### config.mk
export PLATFORM = asap7
export DESIGN_NAME = snake_controller_gen
export DESIGN_NICKNAME = d
export VERILOG_FILES = /design/src/rtl/snake_pkg.sv /design/src/rtl/snake_display_mux.sv /design/src/rtl/snake_controller_gen.sv
export SDC_FILE = /design/constraint.sdc
export NUM_CORES = 1
export LEC_CHECK = 0
export BUFFER_PORTS_ARGS = -buffer_cell BUFx2_ASAP7_75t_R
export CORE_UTILIZATION = 30
export CORNER = TC
export CTS_BUF_LIST = BUFx4_ASAP7_75t_R
export DETAILED_ROUTE_END_ITERATION = 10
export PLACE_DENSITY = 0.56
export SLEW_MARGIN = 20
export SYNTH_ARGS = -nofsm -noshare
export SYNTH_HDL_FRONTEND = slang
export SYNTH_SLANG_ARGS = --single-unit
### constraint.sdc
# times in ps, capacitances in fF
create_clock -name clka -period 530 [get_ports clka]
set_input_delay 0 -clock clka [delete_from_list [all_inputs] [get_ports clka]]
set_output_delay 0 -clock clka [all_outputs]
set_load 3 [all_outputs]
### src/rtl/snake_pkg.sv
// Shared encodings for the snake game controller: state enums, from_logic/to_logic
// bit positions and the direction button one-hot codes.
package snake_pkg;

  typedef enum logic [1:0] {
    GS_INIT  = 2'd0,
    GS_RUN   = 2'd1,
    GS_STOP  = 2'd2,
    GS_PAUSE = 2'd3
  } game_state_t;

  typedef enum logic [1:0] {
    DIR_UP    = 2'd0,
    DIR_DOWN  = 2'd1,
    DIR_LEFT  = 2'd2,
    DIR_RIGHT = 2'd3
  } dir_state_t;

  typedef enum logic [1:0] {
    EX_CHECK   = 2'd0,
    EX_INPUT   = 2'd1,
    EX_WAIT    = 2'd2,
    EX_DISPLAY = 2'd3
  } exec_state_t;

  localparam int unsigned FL_DONE      = 0;
  localparam int unsigned FL_END       = 1;
  localparam int unsigned FL_GROW      = 2;
  localparam int unsigned TL_TICK      = 0;
  localparam int unsigned TL_NO_UPDATE = 1;

  localparam logic [3:0] BTN_UP    = 4'b0001;
  localparam logic [3:0] BTN_DOWN  = 4'b0010;
  localparam logic [3:0] BTN_LEFT  = 4'b0100;
  localparam logic [3:0] BTN_RIGHT = 4'b1000;

  // Opposite directions differ only in the LSB of their encoding.
  function automatic logic is_reversal(input dir_state_t a, input dir_state_t b);
    logic [1:0] w_a;
    logic [1:0] w_b;
    w_a = a;
    w_b = b;
    return (w_a ^ w_b) == 2'b01;
  endfunction

  function automatic dir_state_t btn_to_dir(input logic [3:0] btn);
    case (btn)
      BTN_UP:   return DIR_UP;
      BTN_DOWN: return DIR_DOWN;
      BTN_LEFT: return DIR_LEFT;
      default:  return DIR_RIGHT;
    endcase
  endfunction

endpackage

### src/rtl/snake_display_mux.sv
// LED matrix row scanner: while enabled, shows one row per cycle and flags the
// last row of the last requested frame.
module snake_display_mux
  import snake_pkg::*;
#(
  parameter int ROWS = 8,
  parameter int COLS = 8,
  parameter int FW   = 4
) (
  input  logic                 clka,
  input  logic                 restart_n,
  input  logic                 i_enable,
  input  logic [ROWS*COLS-1:0] i_led_array_flat,
  input  logic [FW-1:0]        i_frame_target,
  output logic [ROWS-1:0]      o_row_cathode,
  output logic [COLS-1:0]      o_column_anode,
  output logic                 o_frame_done
);

  localparam int RW = (ROWS > 1) ? $clog2(ROWS) : 1;

  logic [RW-1:0] r_row;
  logic [FW-1:0] r_frame;
  logic [FW-1:0] r_target;
  logic          r_active;
  logic [FW-1:0] w_target;
  logic          w_last_row;
  logic          w_last;

  // The target is captured on the first enabled cycle and held for the whole burst.
  assign w_target   = r_active ? r_target : i_frame_target;
  assign w_last_row = (r_row == RW'(ROWS - 1));
  assign w_last     = w_last_row && (r_frame == (w_target - FW'(1)));

  always_ff @(posedge clka) begin
    if (!restart_n) begin
      r_row          <= '0;
      r_frame        <= '0;
      r_target       <= '0;
      r_active       <= 1'b0;
      o_row_cathode  <= '1;
      o_column_anode <= '0;
      o_frame_done   <= 1'b0;
    end else if (i_enable) begin
      r_active       <= 1'b1;
      r_target       <= w_target;
      o_row_cathode  <= ~(ROWS'(1) << r_row);
      o_column_anode <= i_led_array_flat[int'(r_row)*COLS +: COLS];
      o_frame_done   <= w_last;
      if (w_last_row) begin
        r_row   <= '0;
        r_frame <= r_frame + FW'(1);
      end else begin
        r_row <= r_row + RW'(1);
      end
    end else begin
      r_row          <= '0;
      r_frame        <= '0;
      r_active       <= 1'b0;
      o_row_cathode  <= '1;
      o_column_anode <= '0;
      o_frame_done   <= 1'b0;
    end
  end

endmodule

### src/rtl/snake_controller_gen.sv
// Snake game controller: sequences check/input/wait-logic/display ticks, buffers
// direction presses, handles pause, speed levels and the logic-handshake timeout.
module snake_controller_gen
  import snake_pkg::*;
#(
  parameter int ROWS           = 8,
  parameter int COLS           = 8,
  parameter int DISPLAY_CYCLES = 8,
  parameter int NUM_SPEEDS     = 4,
  parameter int LOGIC_TIMEOUT  = 64,
  localparam int SPD_W = (NUM_SPEEDS > 1) ? $clog2(NUM_SPEEDS) : 1,
  localparam int FW    = $clog2(DISPLAY_CYCLES + 1),
  localparam int TW    = (LOGIC_TIMEOUT > 1) ? $clog2(LOGIC_TIMEOUT) : 1
) (
  input  logic                 clka,
  input  logic                 restart_n,
  input  logic [3:0]           direction_in,
  input  logic                 pause_in,
  input  logic [2:0]           from_logic,
  input  logic [ROWS*COLS-1:0] led_array_flat,
  output logic [1:0]           game_state,
  output logic [1:0]           direction_state,
  output logic [1:0]           execution_state,
  output logic [1:0]           to_logic,
  output logic [SPD_W-1:0]     speed_level,
  output logic                 logic_timeout,
  output logic [ROWS-1:0]      row_cathode,
  output logic [COLS-1:0]      column_anode
);

  game_state_t      r_game;
  dir_state_t       r_dir;
  dir_state_t       r_pend;
  exec_state_t      r_exec;
  logic             r_pend_valid;
  logic             r_pause_prev;
  logic [1:0]       r_to_logic;
  logic [SPD_W-1:0] r_speed;
  logic             r_timeout;
  logic [TW-1:0]    r_wait_cnt;

  logic             w_pause_edge;
  logic             w_onehot;
  dir_state_t       w_btn_dir;
  logic             w_done;
  logic             w_timeout_hit;
  logic             w_disp_next;
  logic             w_frame_done;
  logic [SPD_W-1:0] w_speed_next;
  logic [FW-1:0]    w_frame_target;

  function automatic logic [FW-1:0] frames_for(input logic [SPD_W-1:0] s);
    int unsigned f;
    f = DISPLAY_CYCLES >> s;
    if (f == 0) f = 1;
    return FW'(f);
  endfunction

  assign w_pause_edge  = pause_in & ~r_pause_prev;
  assign w_btn_dir     = btn_to_dir(direction_in);
  assign w_done        = from_logic[FL_DONE];
  assign w_timeout_hit = (r_wait_cnt == TW'(LOGIC_TIMEOUT - 1));

  always_comb begin
    w_onehot = 1'b0;
    case (direction_in)
      BTN_UP, BTN_DOWN, BTN_LEFT, BTN_RIGHT: w_onehot = 1'b1;
      default:                               w_onehot = 1'b0;
    endcase
  end

  // Speed as it will be after this edge, so a GROW tick already displays faster.
  always_comb begin
    w_speed_next = r_speed;
    if (r_exec == EX_WAIT && w_done && from_logic[FL_GROW] &&
        r_speed != SPD_W'(NUM_SPEEDS - 1))
      w_speed_next = r_speed + SPD_W'(1);
  end

  always_comb begin
    w_disp_next = 1'b0;
    case (r_exec)
      EX_CHECK:   w_disp_next = (r_game == GS_INIT) || (r_game == GS_PAUSE);
      EX_WAIT:    w_disp_next = w_done || w_timeout_hit;
      EX_DISPLAY: w_disp_next = !w_frame_done;
      default:    w_disp_next = 1'b0;
    endcase
  end

  assign w_frame_target = frames_for(w_speed_next);

  always_ff @(posedge clka) begin
    if (!restart_n) begin
      r_game       <= GS_INIT;
      r_dir        <= DIR_RIGHT;
      r_pend       <= DIR_UP;
      r_pend_valid <= 1'b0;
      r_exec       <= EX_CHECK;
      r_pause_prev <= 1'b0;
      r_to_logic   <= '0;
      r_speed      <= '0;
      r_timeout    <= 1'b0;
      r_wait_cnt   <= '0;
    end else begin
      r_pause_prev <= pause_in;

      case (r_game)
        GS_INIT:  if (|direction_in) r_game <= GS_RUN;
        GS_RUN: begin
          if (r_exec == EX_WAIT && from_logic[FL_END]) r_game <= GS_STOP;
          else if (w_pause_edge)                       r_game <= GS_PAUSE;
        end
        GS_PAUSE: if (w_pause_edge) r_game <= GS_RUN;
        default:  r_game <= r_game;
      endcase

      // Consumption in INPUT takes priority over a press arriving in that same cycle.
      if (r_exec == EX_INPUT) begin
        if (r_pend_valid) r_dir <= r_pend;
        r_pend_valid <= 1'b0;
      end else if (!r_pend_valid && w_onehot && w_btn_dir != r_dir &&
                   !is_reversal(w_btn_dir, r_dir)) begin
        r_pend       <= w_btn_dir;
        r_pend_valid <= 1'b1;
      end

      r_to_logic <= '0;
      case (r_exec)
        EX_CHECK: begin
          if (w_disp_next) begin
            r_exec <= EX_DISPLAY;
          end else begin
            r_exec                   <= EX_INPUT;
            r_to_logic[TL_TICK]      <= 1'b1;
            r_to_logic[TL_NO_UPDATE] <= (r_game == GS_STOP);
          end
        end
        EX_INPUT: begin
          r_exec     <= EX_WAIT;
          r_wait_cnt <= '0;
        end
        EX_WAIT: begin
          if (w_done) begin
            r_exec  <= EX_DISPLAY;
            r_speed <= w_speed_next;
          end else if (w_timeout_hit) begin
            r_exec    <= EX_DISPLAY;
            r_timeout <= 1'b1;
          end else begin
            r_wait_cnt <= r_wait_cnt + TW'(1);
          end
        end
        default: if (!w_disp_next) r_exec <= EX_CHECK;
      endcase
    end
  end

  snake_display_mux #(
    .ROWS (ROWS),
    .COLS (COLS),
    .FW   (FW)
  ) u_display_mux (
    .clka             (clka),
    .restart_n        (restart_n),
    .i_enable         (w_disp_next),
    .i_led_array_flat (led_array_flat),
    .i_frame_target   (w_frame_target),
    .o_row_cathode    (row_cathode),
    .o_column_anode   (column_anode),
    .o_frame_done     (w_frame_done)
  );

  assign game_state      = r_game;
  assign direction_state = r_dir;
  assign execution_state = r_exec;
  assign to_logic        = r_to_logic;
  assign speed_level     = r_speed;
  assign logic_timeout   = r_timeout;

endmodule

## Word level (Yosys, flattened, before mapping)

Cells that the tools add are included.

| operators by class | value |
|---|---|
| reductions and logical operators | 32 |
| add/subtract/negate cells | 5 |
| bitwise gates (word level) | 9 |
| mux-type cells | 21 |
| equality and inequality tests | 23 |
| shift operators | 3 |

Operators with widths:

| cell | count |
|---|---|
| variable part select 64 x 7 -> 8 bit | 1 |
| logical NOT 32 bit | 1 |
| >> shifter 4 x 2 -> 32 bit (first input constant) | 1 |
| 2-to-1 mux 2 bit | 9 |
| one-hot mux 2 bit (3 select lines) | 3 |
| 2-to-1 mux 6 bit | 2 |
| one-hot mux 6 bit (2 select lines) | 1 |
| AND reduction 2 bit | 6 |
| equality test 2 bit (second input constant) | 4 |
| logical AND 1 bit | 8 |
| 2-to-1 mux 4 bit | 2 |
| inequality test 2 bit (second input constant) | 4 |
| inverter 8 bit | 1 |
| OR reduction 4 bit | 2 |
| << shifter 1 x 3 -> 8 bit (first input constant) | 1 |
| adder 6 x 1 -> 6 bit (second input constant) | 1 |
| equality test 2 x 1 -> 1 bit (second input constant) | 3 |
| equality test 6 bit (second input constant) | 1 |
| inequality test 3 bit (second input constant) | 2 |
| inverter 1 bit | 6 |
| AND reduction 3 bit | 2 |
| OR reduction 3 bit | 2 |
| adder 4 x 1 -> 4 bit (second input constant) | 1 |
| equality test 4 x 1 -> 1 bit (second input constant) | 1 |
| 22 further kinds | 28 |

| storage, ports and cells | value |
|---|---|
| logic and storage cells | 111 |
| register bits | 50 |
| input port bits | 74 |
| output and inout bits | 27 |

## Depth between registers and ports, before layout

Gate-level depths: netlist of the first run.

| logic depth | value |
|---|---|
| depth in word-level cells | 12 |
| mapped depth | 8 |
| depth with buffers taken out | 6 |

## Hierarchy

From an unflattened synthesis of the first run, not the netlist that was laid out.

| unflattened totals | value |
|---|---|
| cells, all modules | 374 |
| area total of the unflattened synthesis | 43.944 um2 |

By module, submodules not included:

| module | area each (um2) | instances | seq. area each (um2) | cells each |
|---|---|---|---|---|
| snake_display_mux | 26.390 | 1 | 8.456 | 232 |
| snake_controller_gen | 17.554 | 1 | 6.124 | 142 |

## Worst setup path before layout of the first run

Ideal clock, no wire load.

| timing | value |
|---|---|
| kind | flip-flop to flip-flop |
| start point | register r_wait_cnt[0] |
| end point | register u_display_mux.o_frame_done |
| stages on the path, launching flop included | 7 |
| library setup time | 20.1 ps |
| required time | 509.9 ps |
| buffers on the path | 0 |
| period minus slack after synthesis | 282.2 ps |
| slack | 247.8 ps |
| arrival time | 262.1 ps |
| path through | DFFHQNx1 > OR4x1 > NOR3x1 > OA211x2 > AND4x1 > OA211x2 > AND3x2 |

| between the ends | value |
|---|---|
| longest elaborated chain between the ends | 4 |

Ends and longest elaborated chain:

| element | RTL line | text |
|---|---|---|
| start: declaration | snake_controller_gen.sv:40 | `logic [TW-1:0] r_wait_cnt;` |
| start signal: assignment | snake_controller_gen.sv:150 | `r_wait_cnt <= r_wait_cnt + TW'(1);` |
| equality test 6 bit | snake_controller_gen.sv:62 | `assign w_timeout_hit = (r_wait_cnt == TW'(LOGIC_TIMEOUT - 1));` |
| logical OR 1 bit | snake_controller_gen.sv:84 | `EX_WAIT: w_disp_next = w_done \|\| w_timeout_hit;` |
| one-hot mux 1 bit (3 select lines) | snake_controller_gen.sv:82 | `case (r_exec)` |
| AND reduction 2 bit (no source line) | n/a |  |
| end signal: assignment | snake_display_mux.sv:49 | `o_frame_done <= w_last;` |
| end: declaration | snake_display_mux.sv:17 | `output logic o_frame_done` |

Every way passes these cells.
A chain may end at the register's enable or synchronous reset.

## Worst setup path after layout of the first run

| timing | value |
|---|---|
| start point | register r_exec[1], in the netlist execution_state[1] |
| end point | register u_display_mux.o_column_anode[3] |

| between the ends | value |
|---|---|
| longest elaborated chain between the ends | 3 |

Ends and longest elaborated chain:

| element | RTL line | text |
|---|---|---|
| start: declaration | snake_controller_gen.sv:34 | `exec_state_t r_exec;` |
| start signal: assignment | snake_controller_gen.sv:98 | `r_exec <= EX_CHECK;` |
| start signal: assignment | snake_controller_gen.sv:131 | `r_exec <= EX_DISPLAY;` |
| start signal: assignment | snake_controller_gen.sv:133 | `r_exec <= EX_INPUT;` |
| equality test 2 bit or logical NOT 2 bit (tied branches) | snake_controller_gen.sv:82 |  |
| one-hot mux 1 bit (3 select lines) * | snake_controller_gen.sv:82 |  |
| AND reduction 2 bit (no source line) * | n/a |  |
| end signal: assignment | snake_display_mux.sv:48 | `o_column_anode <= i_led_array_flat[int'(r_row)*COLS +: COLS];` |
| end: declaration | snake_display_mux.sv:16 | `output logic [COLS-1:0] o_column_anode,` |

Every way passes the cells marked *; elsewhere a longest branch is shown, timed or not.

==> flow_summary.toml, run 1 <==
[run_status]
status = "finished clean"

[cts]
cts_resized = 0
tritoncts = "done"
numCtsBuffers = 5
cts-root-buf = "BUFx4"
cts_setup_buffers = 0
clock_path_buffers = 2
cts_sinks = 50
clk_pin_slew_worst_paths_ps = 27
cts_max_level = 2
clk_latency_ps = 58

[yosys]
syn_nets = 422
ys_seq_area_frac = 0.347
synthDistinctLibCells = 33
yosysWarnings = 1
syn_area_sq_um = 42.0
syn_avg_cell_area_sq_um = 0.121
yosysTopAreaCell = "DFFHQNx1"
yosys-top-cells-count = "DFFHQNx1 (50), INVx1 (45), AO21x1 (42)"
syn_inst = 348
ys_ff_latch = 50
ys.flop_type = "DFFHQNx1"
netlist_top_cells_area = "DFFHQNx1 (35%), AO21x1 (8.8%), AND2x2 (7.1%)"
synth_top_area_frac = 0.347
async_flop_share = 0
synth.most_common_cell = "DFFHQNx1"

[floorplanning]
initial_core_util = 0.307
ioPinCount = 101
die_x_microns = 13.8
floorplan.rows = 43
core_sq_um = 137
die_area_sq_um = 191
die_h_microns = 13.8

[worst_setup_path]
max_stage_delay_ps = 90
crit_family = "buffers and inverters"
crit_chain = "INVx1, AO21x1, OA211x2, NAND2x1, INVx2, AND3x1, BUFx2"
rr_endpoint = "u_display_mux.o_column_anode[3]$_SDFF_PN0_"
end_kind = "flip-flop"
crit_required_ps = 578
arrival_ps = 395
path_max_fanout = 15
critPathKind = "reg -> reg"
start_kind = "flip-flop"
rr_worst_depth = 7
path_depth = 7
crit_buf_inv = 3
crit_slowest_cell = "DFFHQNx1"
r2r_slack_ps = 183
rr_startpoint = "execution_state[1]$_SDFFE_PN0P_"

[drt]
drt-pass1-iter-count = 3
wl_m2_microns = 348
initialDrtViolationCount = 96
vias_per_cell = 6.12
wl_m4_microns = 121
drc = 0
vias = 3416
wl_microns = 929
final_antenna_net_count = 0
wl_m3_microns = 436
routedWlPerCell_microns = 1.66

[timing]
max_freq_mhz = 2880
worst_pin_slew_ps = 165
finalCriticalPeriod_ps = 347
max-slew-margin-rel = 0.485
rsz0062_at_grt = "false"
finalMaxSlewViolations = 0
skew_ps = 3.46
tns_ps = 0
setup_viol = 0
fin_ws_ps = 183
fin_crit_sh = 0.655
hold_viol = 0

[global_routing]
grt_pass1_vias = 3438
grt_max_degree = 29
grt_pass1_wl_microns = 1530
grt_use_total = 0.0601
grt_overflow_total = 0

[placement]
place.gp.congestion = 0.549
dp_hpwl_microns = 717
portBuffers = 100
dp_slack_ps = 203
dpl.cell_count = 517

[final_layout]
drive_above_1_share = 0.492
antennaDiodeCount = 0
nNetsFinal = 545
synthToLayoutAreaGrowth_pct = 27.2
fin_cells = 558

[min_path]
hold_end = "direction_state[0]$_SDFFE_PN1P_"
holdPathStages = 3
hold_class = "in -> reg"
worstHoldStart = "restart_n"

[pwr]
switching_share = 0.306
switchingPower_mw = 0.0871
combPwrFrac = 0.329
ir_drop_uv = 1500
power.share.sequential = 0.462
pwr-share-clk = 0.209
p_int_mw = 0.198
leakage_nw = 46.4
powerDensity_mw_per_mm2 = 5340

[run]
drv_cap = 0
cell families (layout without fill, tap and decap cells):
family	after synthesis	count (layout)	synth area share
compound gates	99	99	0.256
flops	50	50	0.347
simple gates	127	127	0.281
xor+xnor	6	6	0.0229
buf+inv	66	190	0.0931
per-stage QoR:
step	instance area (sq um)	power [mW]	hold WS [ps]	utilization
CTS	53.4	0.287	3.22	0.391
global route	53.4	0.295	5.04	0.391
detailed placement	50.2	0.225	26.2	0.367
finish	53.4	0.285	2.83	0.391
floorplan	42.0	0.208	7.04	-
global placement	50.2	0.225	25.9	0.367
cell type report:
class | count | area [sq um]
repair buffers | 134 | 9.78
inverters | 48 | 2.23
fillers | 666 | 83.3
clock inverters | 1 | 0.0729
flip-flops and latches | 50 | 14.6
well taps | 86 | 2.51
clock buffers | 7 | 0.714
multi-input cells | 232 | 23.5
power groups by stage:
stage	Sequential [mW]	Combinational, mW	Clock (mW)
floorplan	0.132	0.0768	0
CTS	0.132	0.0940	0.0610
finish	0.132	0.0936	0.0595
global route	0.132	0.0987	0.0640
global placement	0.137	0.0881	0
detailed placement	0.137	0.0884	0
layout by cell type, fill, tap and decap left out:
| cell | n |
|---|---|
| INVx3 | 1 |
| OAI21x1 | 6 |
| OA211x2 | 18 |
| AO221x1 | 11 |
| OAI22x1 | 1 |
| NOR3x1 | 1 |
| OR5x1 | 2 |
| AO21x1 | 42 |
| OR4x1 | 13 |
| AO32x1 | 1 |
| OR3x1 | 8 |
| AND2x2 | 34 |
| INVx8 | 1 |
| INVx2 | 2 |
| OA31x2 | 1 |
| AND3x1 | 21 |
| XNOR2x2 | 5 |
| AOI21x1 | 4 |
| AND3x2 | 1 |
| BUFx2 | 133 |
| AO31x2 | 1 |
| OR2x2 | 13 |
| DFFHQNx1 | 50 |
| NOR2x1 | 5 |
| OA21x2 | 13 |
| BUFx4 | 7 |
| INVx1 | 45 |
| AND4x1 | 4 |
| NAND2x1 | 21 |
| BUFx3 | 1 |
| NAND3x1 | 4 |
| AOI22x1 | 1 |
| XOR2x2 | 1 |
sequential cells by signal, summed over array words and instances (netlist names), 2 cells and up:
name,cells
u_display_mux.o_column_anode,8
r_pend,2
u_display_mux.r_target,4
u_display_mux.r_frame,4
execution_state,2
u_display_mux.o_row_cathode,8
game_state,2
speed_level,2
direction_state,2
to_logic,2
u_display_mux.r_row,3
r_wait_cnt,6
worst max-delay path by stage:
| stage | startpoint | end | slack (ps) |
|---|---|---|---|
| finish | execution_state[1]$_SDFFE_PN0P_ | u_display_mux.o_column_anode[3]$_SDFF_PN0_ | 183 |
| global route | execution_state[1]$_SDFFE_PN0P_ | u_display_mux.o_column_anode[3]$_SDFF_PN0_ | 167 |
| CTS | execution_state[1]$_SDFFE_PN0P_ | u_display_mux.o_column_anode[1]$_SDFF_PN0_ | 185 |
| detailed placement | execution_state[1]$_SDFFE_PN0P_ | u_display_mux.o_column_anode[1]$_SDFF_PN0_ | 203 |
| global placement | execution_state[1]$_SDFFE_PN0P_ | u_display_mux.o_column_anode[1]$_SDFF_PN0_ | 209 |
| floorplan | r_wait_cnt[0]$_SDFFE_PN0P_ | u_display_mux.o_frame_done$_SDFF_PN0_ | 248 |
worst reg2reg max path: cells and delay by family, from the launching register on:
kind	cells	stage delay [ps]
compound gates	2	81
buf+inv	3	101
flops	1	90
simple gates	2	66
layer usage:
metal  track usage  part of all wire  up-vias
M5          0.0140             0.024        0
M4          0.0418              0.13       34
M6               0                 0        0
M7               0                 0        -
M1               -                 -     1443
M2           0.120              0.37     1767
M3           0.118              0.47      172
timing repair:
action                     CTS  global route
setup endpoints to repair    0             0
hold buffers                33             0
hold endpoints to repair    17             0
Note: power is estimated with default switching activity, not from simulation.
==> run 2: changes to the inputs <==
--- a/config.mk
+++ b/config.mk
@@ -5,12 +5,13 @@
 export SDC_FILE = /design/constraint.sdc
 export NUM_CORES = 1
 export LEC_CHECK = 0
+export ABC_AREA = 1
 export BUFFER_PORTS_ARGS = -buffer_cell BUFx2_ASAP7_75t_R
 export CORE_UTILIZATION = 30
 export CORNER = TC
 export CTS_BUF_LIST = BUFx4_ASAP7_75t_R
 export DETAILED_ROUTE_END_ITERATION = 10
-export PLACE_DENSITY = 0.56
+export PLACE_DENSITY = 0.58
 export SLEW_MARGIN = 20
 export SYNTH_ARGS = -nofsm -noshare
 export SYNTH_HDL_FRONTEND = slang
==> constraint.sdc (replaced) <==
# times in ps, capacitances in fF
create_clock -name clka -period 310 [get_ports clka]
set_input_delay 0 -clock clka [delete_from_list [all_inputs] [get_ports clka]]
set_output_delay 0 -clock clka [all_outputs]
set_load 3 [all_outputs]
==> run 2 against run 1 <==
- synthesized area shrank 0.49%
- sequential share of layout area shrank 1.0 points
- global-route usage grew 0.20 points
- die area shrank 0.42%
- total power grew 85%
- count of clock-buffer cells in the layout shrank 2
- critical endpoint is now u_display_mux.o_frame_done$_SDFF_PN0_
- clock power grew 62%
==> flow_summary.toml, run 2 <==
[run_status]
status = "finished clean"

[yosys]
synthDistinctLibCells = 30
synth.most_common_cell = "INVx1"
async_flop_share = 0
syn_area_sq_um = 41.8
yosys-top-cells-count = "INVx1 (62), DFFHQNx1 (50), AO22x1 (33)"
synth_compound_area_frac = 0.306
synthXorXnorAreaFrac = 0.0195
ys_ff_latch = 50
yosysWarnings = 1
syn_avg_cell_area_sq_um = 0.124
yosysTopAreaCell = "DFFHQNx1"
syn_nets = 410
syn_inst = 336
synth_top_area_frac = 0.349
netlist_top_cells_area = "DFFHQNx1 (35%), AO22x1 (10%), OA21x2 (6.6%)"
synth-simple-area-share = 0.227
synth_comb_area_leader = "compound AO/OA/AOI/OAI gates"
ys.flop_type = "DFFHQNx1"
ys_seq_area_frac = 0.349
synthAdderAreaFrac = 0

[worst_setup_path]
critPathKind = "reg -> reg"
start_kind = "flip-flop"
critPathCapture = "u_display_mux.o_frame_done$_SDFF_PN0_"
path_max_fanout = 5
cp-startpoint = "execution_state[0]$_SDFFE_PN0P_"
rr_worst_depth = 9
rr_endpoint = "u_display_mux.o_frame_done$_SDFF_PN0_"
rr_startpoint = "execution_state[0]$_SDFFE_PN0P_"
crit_required_ps = 357
r2r_slack_ps = 20
arrival_ps = 337
end_kind = "flip-flop"

[drt]
drt-pass1-iter-count = 3
wl_microns = 919
routedWlPerCell_microns = 1.61
initialDrtViolationCount = 39
vias = 3331
vias_per_cell = 5.82
drc = 0
final_antenna_net_count = 0

[cts]
numCtsBuffers = 5
cts_max_level = 2
clock_path_buffers = 2
cts_setup_buffers = 0
cts_resized = 0
cts_sinks = 50
cts-root-buf = "BUFx4"
clk_latency_ps = 59
tritoncts = "done"
clk_pin_slew_worst_paths_ps = 30

[final_layout]
antennaDiodeCount = 0
nNetsFinal = 559
layout_common_cells = "BUFx2 (142), INVx1 (62), DFFHQNx1 (50)"
drive_above_1_share = 0.455
top_regs = "u_display_mux.o_column_anode x8, u_display_mux.o_row_cathode x8, r_wait_cnt x6"
final_area_sq_um = 55.4
regArea_sq_um = 14.6
multi_input_area_sq_um = 23.1
mostFrequentLayoutCell = "BUFx2"
nFillCells = 729
synthToLayoutAreaGrowth_pct = 32.6

[placement]
portBuffers = 100
place.gp.congestion = 0.530
place_area_sq_um = 51.6
dp_hpwl_microns = 738
dp_slack_ps = 21.6

[timing]
setup_viol = 0
finalCriticalPeriod_ps = 290
rsz0062_at_grt = "false"
fin_ws_ps = 19.8
max-slew-margin-rel = 0.682
fin_crit_sh = 0.936
max_freq_mhz = 3450
finalMaxSlewViolations = 0
worst_pin_slew_ps = 102
tns_ps = 0
hold_viol = 0
skew_ps = 4.61

[floorplanning]
core_sq_um = 137
initial_core_util = 0.306
floorplan.rows = 43
ioPinCount = 101
die_x_microns = 13.8
die_area_sq_um = 190
die_h_microns = 13.8

[run]
drv_cap = 0

[global_routing]
grt_overflow_total = 0
grt_use_total = 0.0621
grt_pass1_vias = 3558
grt_max_degree = 19
grt_pass1_wl_microns = 1570

[pwr]
powerDensity_mw_per_mm2 = 9530
ir_drop_uv = 3200
power.total_mw = 0.528
leakage_nw = 47.7

[min_path]
hold_class = "in -> reg"
run 2: cell types whose count changed after synthesis, sizes merged, moves of 7 or more:
cell | before | now
OR2 | 13 | 1
AO221 | 11 | 0
OR3 | 8 | 15
AOI21 | 4 | 14
OA21 | 13 | 27
AO21 | 42 | 17
OA211 | 18 | 4
NOR2 | 5 | 20
OR4 | 13 | 0
AO22 | 0 | 33
AND2 | 34 | 8
BUF | 18 | 11
INV | 48 | 69
run 2: where the power goes:
part	internal (mW)	switching, mW	leakage (nW)
sequential	0.217	0.0125	11.0
combinational	0.0952	0.107	35.9
clock	0.0332	0.0632	0.827
run 2: worst min-delay path by stage:
stage | from | end | slack, ps | cells after the start
after global placement | pause_in | r_pause_prev$_SDFF_PN0_ | 25 | 2
after detailed placement | pause_in | r_pause_prev$_SDFF_PN0_ | 26 | 2
after global routing | from_logic[1] | game_state[0]$_SDFFE_PN0P_ | 3 | 5
after floorplan | pause_in | r_pause_prev$_SDFF_PN0_ | 7 | 1
after CTS | led_array_flat[12] | u_display_mux.o_column_anode[4]$_SDFF_PN0_ | 0.03 | 4
final | from_logic[1] | game_state[0]$_SDFFE_PN0P_ | 3 | 5
run 2: timing repair:
action | 4_1_cts | 5_1_grt
hold buffers | 40 | 2
setup endpoints to repair | 0 | 0
hold endpoints to repair | 22 | 1
run 2: worst max-delay path: stages (launching register included):
cell,delay [ps]
DFFHQNx1,81
NAND3x2,35
OAI21x1,17
AOI21x1,23
AOI21x1,33
NAND3x2,27
INVx2,14
OAI21x1,19
NAND2x2,15
NOR3x2,11
run 2: cells by family (layout without fill, tap and decap cells):
| group | after synthesis | after routing |
|---|---|---|
| AND/OR/NAND/NOR | 90 | 90 |
| AO/OA/AOI/OAI | 111 | 111 |
| flip-flops | 50 | 50 |
| XOR/XNOR | 5 | 5 |
| buffers and inverters | 80 | 230 |
run 2: final cells by class:
type,count,share of cell area
clock buffer,5,0.00921
clock inverter,3,0.00395
inverter,69,0.0576
multi-input combinational,206,0.417
sequential,50,0.263
tap,86,0.0453
timing repair buffer,153,0.204
run 2: routing by layer:
layer / wire [microns] / global-route usage / share of wire / up-vias
M1: - / - / - / 1415
M2: 348 / 0.124 / 0.38 / 1694
M3: 430 / 0.124 / 0.47 / 162
M4: 82 / 0.0296 / 0.089 / 60
M5: 58 / 0.0266 / 0.063 / 0
M6: 0 / 0 / 0 / 0
M7: 0 / 0 / 0 / -
run 2: metrics by stage:
step | std cells | hold WS (ps) | utilization
after detailed placement | 522 | 25.6 | 0.378
after floorplan | 336 | 7.04 | -
after CTS | 570 | 0.0336 | 0.404
final | 572 | 3.24 | 0.405
after global routing | 572 | 3.26 | 0.405
after global placement | 522 | 25.1 | 0.378
==> run 3: changes to the inputs <==
--- a/config.mk
+++ b/config.mk
@@ -12,6 +12,7 @@
 export CTS_BUF_LIST = BUFx4_ASAP7_75t_R
 export DETAILED_ROUTE_END_ITERATION = 10
 export PLACE_DENSITY = 0.58
+export REMOVE_ABC_BUFFERS = 1
 export SLEW_MARGIN = 20
 export SYNTH_ARGS = -nofsm -noshare
 export SYNTH_HDL_FRONTEND = slang
==> run 3 against run 2 <==
- global-route usage is 0.33 points lower
- first-iteration DRC count up 44%
- core utilization down 0.27 points
- largest power group unchanged
- cell count shrank 0.87%
- maximum frequency is 1.0% lower
- routed wire length fell by 3.5%
==> flow_summary.toml, run 3 (synthesized netlist as in run 2, its figures left out) <==
[run_status]
status = "finished clean"

[cts]
cts-root-buf = "BUFx4"
numCtsBuffers = 5
clk_latency_ps = 59
cts_sinks = 50
cts_max_level = 2
clk_pin_slew_worst_paths_ps = 28
clock_path_buffers = 2
tritoncts = "done"

[pwr]
powerDensity_mw_per_mm2 = 9560
combPwrFrac = 0.381
p_int_mw = 0.347
leakage_nw = 47.1
switching_share = 0.340
ir_drop_uv = 2340
power.total_mw = 0.526
power.share.sequential = 0.435
switchingPower_mw = 0.179
pwr-share-clk = 0.184

[min_path]
hold_class = "in -> reg"
hold_end = "u_display_mux.o_column_anode[0]$_SDFF_PN0_"
holdPathStages = 4
worstHoldStart = "led_array_flat[16]"

[worst_setup_path]
start_kind = "flip-flop"
path_max_fanout = 16
rr_endpoint = "u_display_mux.o_column_anode[3]$_SDFF_PN0_"
crit_required_ps = 358
crit_slowest_cell = "DFFHQNx1"
rr_worst_depth = 8
crit_buf_inv = 3
crit_family = "buffers and inverters"
crit_chain = "BUFx3, NAND2x1, OR3x1, NAND3x1, OAI21x1, INVx3, OA21x2, BUFx2"
arrival_ps = 341
r2r_slack_ps = 17
cp-startpoint = "execution_state[0]$_SDFFE_PN0P_"
max_stage_delay_ps = 80
rr_startpoint = "execution_state[0]$_SDFFE_PN0P_"
critPathKind = "reg -> reg"
end_kind = "flip-flop"

[drt]
wl_m3_microns = 416
vias = 3280
initialDrtViolationCount = 56
wl_m2_microns = 338
final_antenna_net_count = 0
drc = 0
routedWlPerCell_microns = 1.56
drt-pass1-iter-count = 4
wl_m4_microns = 83
vias_per_cell = 5.78
wl_microns = 887

[timing]
finalCriticalPeriod_ps = 293
skew_ps = 4.00
finalMaxSlewViolations = 0
hold_viol = 0
max_freq_mhz = 3410
worst_pin_slew_ps = 97.5
rsz0062_at_grt = "false"
max-slew-margin-rel = 0.695
fin_ws_ps = 16.9
tns_ps = 0
whs_ps = 0.840
setup_viol = 0
fin_crit_sh = 0.946

[final_layout]
mostFrequentLayoutCell = "BUFx2"
nFillCells = 711
nNetsFinal = 554
top_regs = "u_display_mux.o_column_anode x8, u_display_mux.o_row_cathode x8, r_wait_cnt x6"
final_area_sq_um = 55.0
drive_above_1_share = 0.449
synthToLayoutAreaGrowth_pct = 31.8
antennaDiodeCount = 0
layout_common_cells = "BUFx2 (137), INVx1 (62), DFFHQNx1 (50)"

[floorplanning]
initial_core_util = 0.306
core_sq_um = 137
die_h_microns = 13.8
floorplan.rows = 43
die_x_microns = 13.8
die_area_sq_um = 190
ioPinCount = 101

[global_routing]
grt_pass1_wl_microns = 1480
grt_use_total = 0.0588
grt_overflow_total = 0
grt_max_degree = 18
grt_pass1_vias = 3473

[placement]
place_area_sq_um = 51.6
dp_hpwl_microns = 709
portBuffers = 100
dp_slack_ps = 24.8
place.gp.congestion = 0.528

[run]
drv_cap = 0
-- run 3: cell types whose count changed in the layout (fill, tap and decap cells not counted), sizes merged --
cell / delta
INV: -1
BUF: -4
-- run 3: what timing repair did --
item | 4_1_cts | 5_1_grt
endpoints found under the hold margin | 21 | 3
endpoints found under the setup margin | 0 | 0
hold buffers | 30 | 7
gates resized for setup | 0 | 0
setup buffers | 0 | 0
-- run 3: cell type report --
cell class | instances | area [sq um] | area share
clock buffer | 6 | 0.612 | 0.0111
clock inverter | 2 | 0.117 | 0.00212
inverter | 69 | 3.19 | 0.0580
multi-input combinational | 206 | 23.1 | 0.419
sequential | 50 | 14.6 | 0.265
tap | 86 | 2.51 | 0.0456
timing repair buffer | 148 | 10.9 | 0.199
-- run 3: worst max-delay path by stage --
| stage | to | slack, ps | depth (start not counted) |
|---|---|---|---|
| after floorplan | u_display_mux.o_frame_done$_SDFF_PN0_ | 15 | 8 |
| after global placement | u_display_mux.o_frame_done$_SDFF_PN0_ | 28 | 8 |
| after detailed placement | u_display_mux.o_frame_done$_SDFF_PN0_ | 25 | 9 |
| after CTS | u_display_mux.o_column_anode[4]$_SDFF_PN0_ | 17 | 8 |
| after global routing | u_display_mux.o_column_anode[6]$_SDFF_PN0_ | 6 | 8 |
| final | u_display_mux.o_column_anode[3]$_SDFF_PN0_ | 17 | 8 |
-- run 3: tightest hold or removal path, stage by stage --
cell and delay, ps:
BUFx2 15, AO22x1 19, OA21x2 22, OA21x2 22
-- run 3: metal layers --
layer / GRT usage / vias to the layer above / part of all wire
M7: 0 / - / 0
M6: 0 / 0 / 0
M5: 0.0249 / 0 / 0.055
M4: 0.0309 / 57 / 0.094
M3: 0.118 / 155 / 0.47
M2: 0.114 / 1663 / 0.38
M1: - / 1405 / -
-- run 3: power by group through the flow --
stage               registers, mW  clock network (mW)  logic [mW]
floorplan                   0.238                   0       0.137
global placement            0.237                   0       0.186
detailed placement          0.237                   0       0.186
CTS                         0.229               0.100       0.199
global route                0.230               0.106       0.212
finish                      0.229              0.0966       0.201
-- run 3: per-stage QoR --
step                cells   util
floorplan             325      -
global placement      522  0.378
detailed placement    522  0.378
CTS                   560  0.399
global route          567  0.403
finish                567  0.403
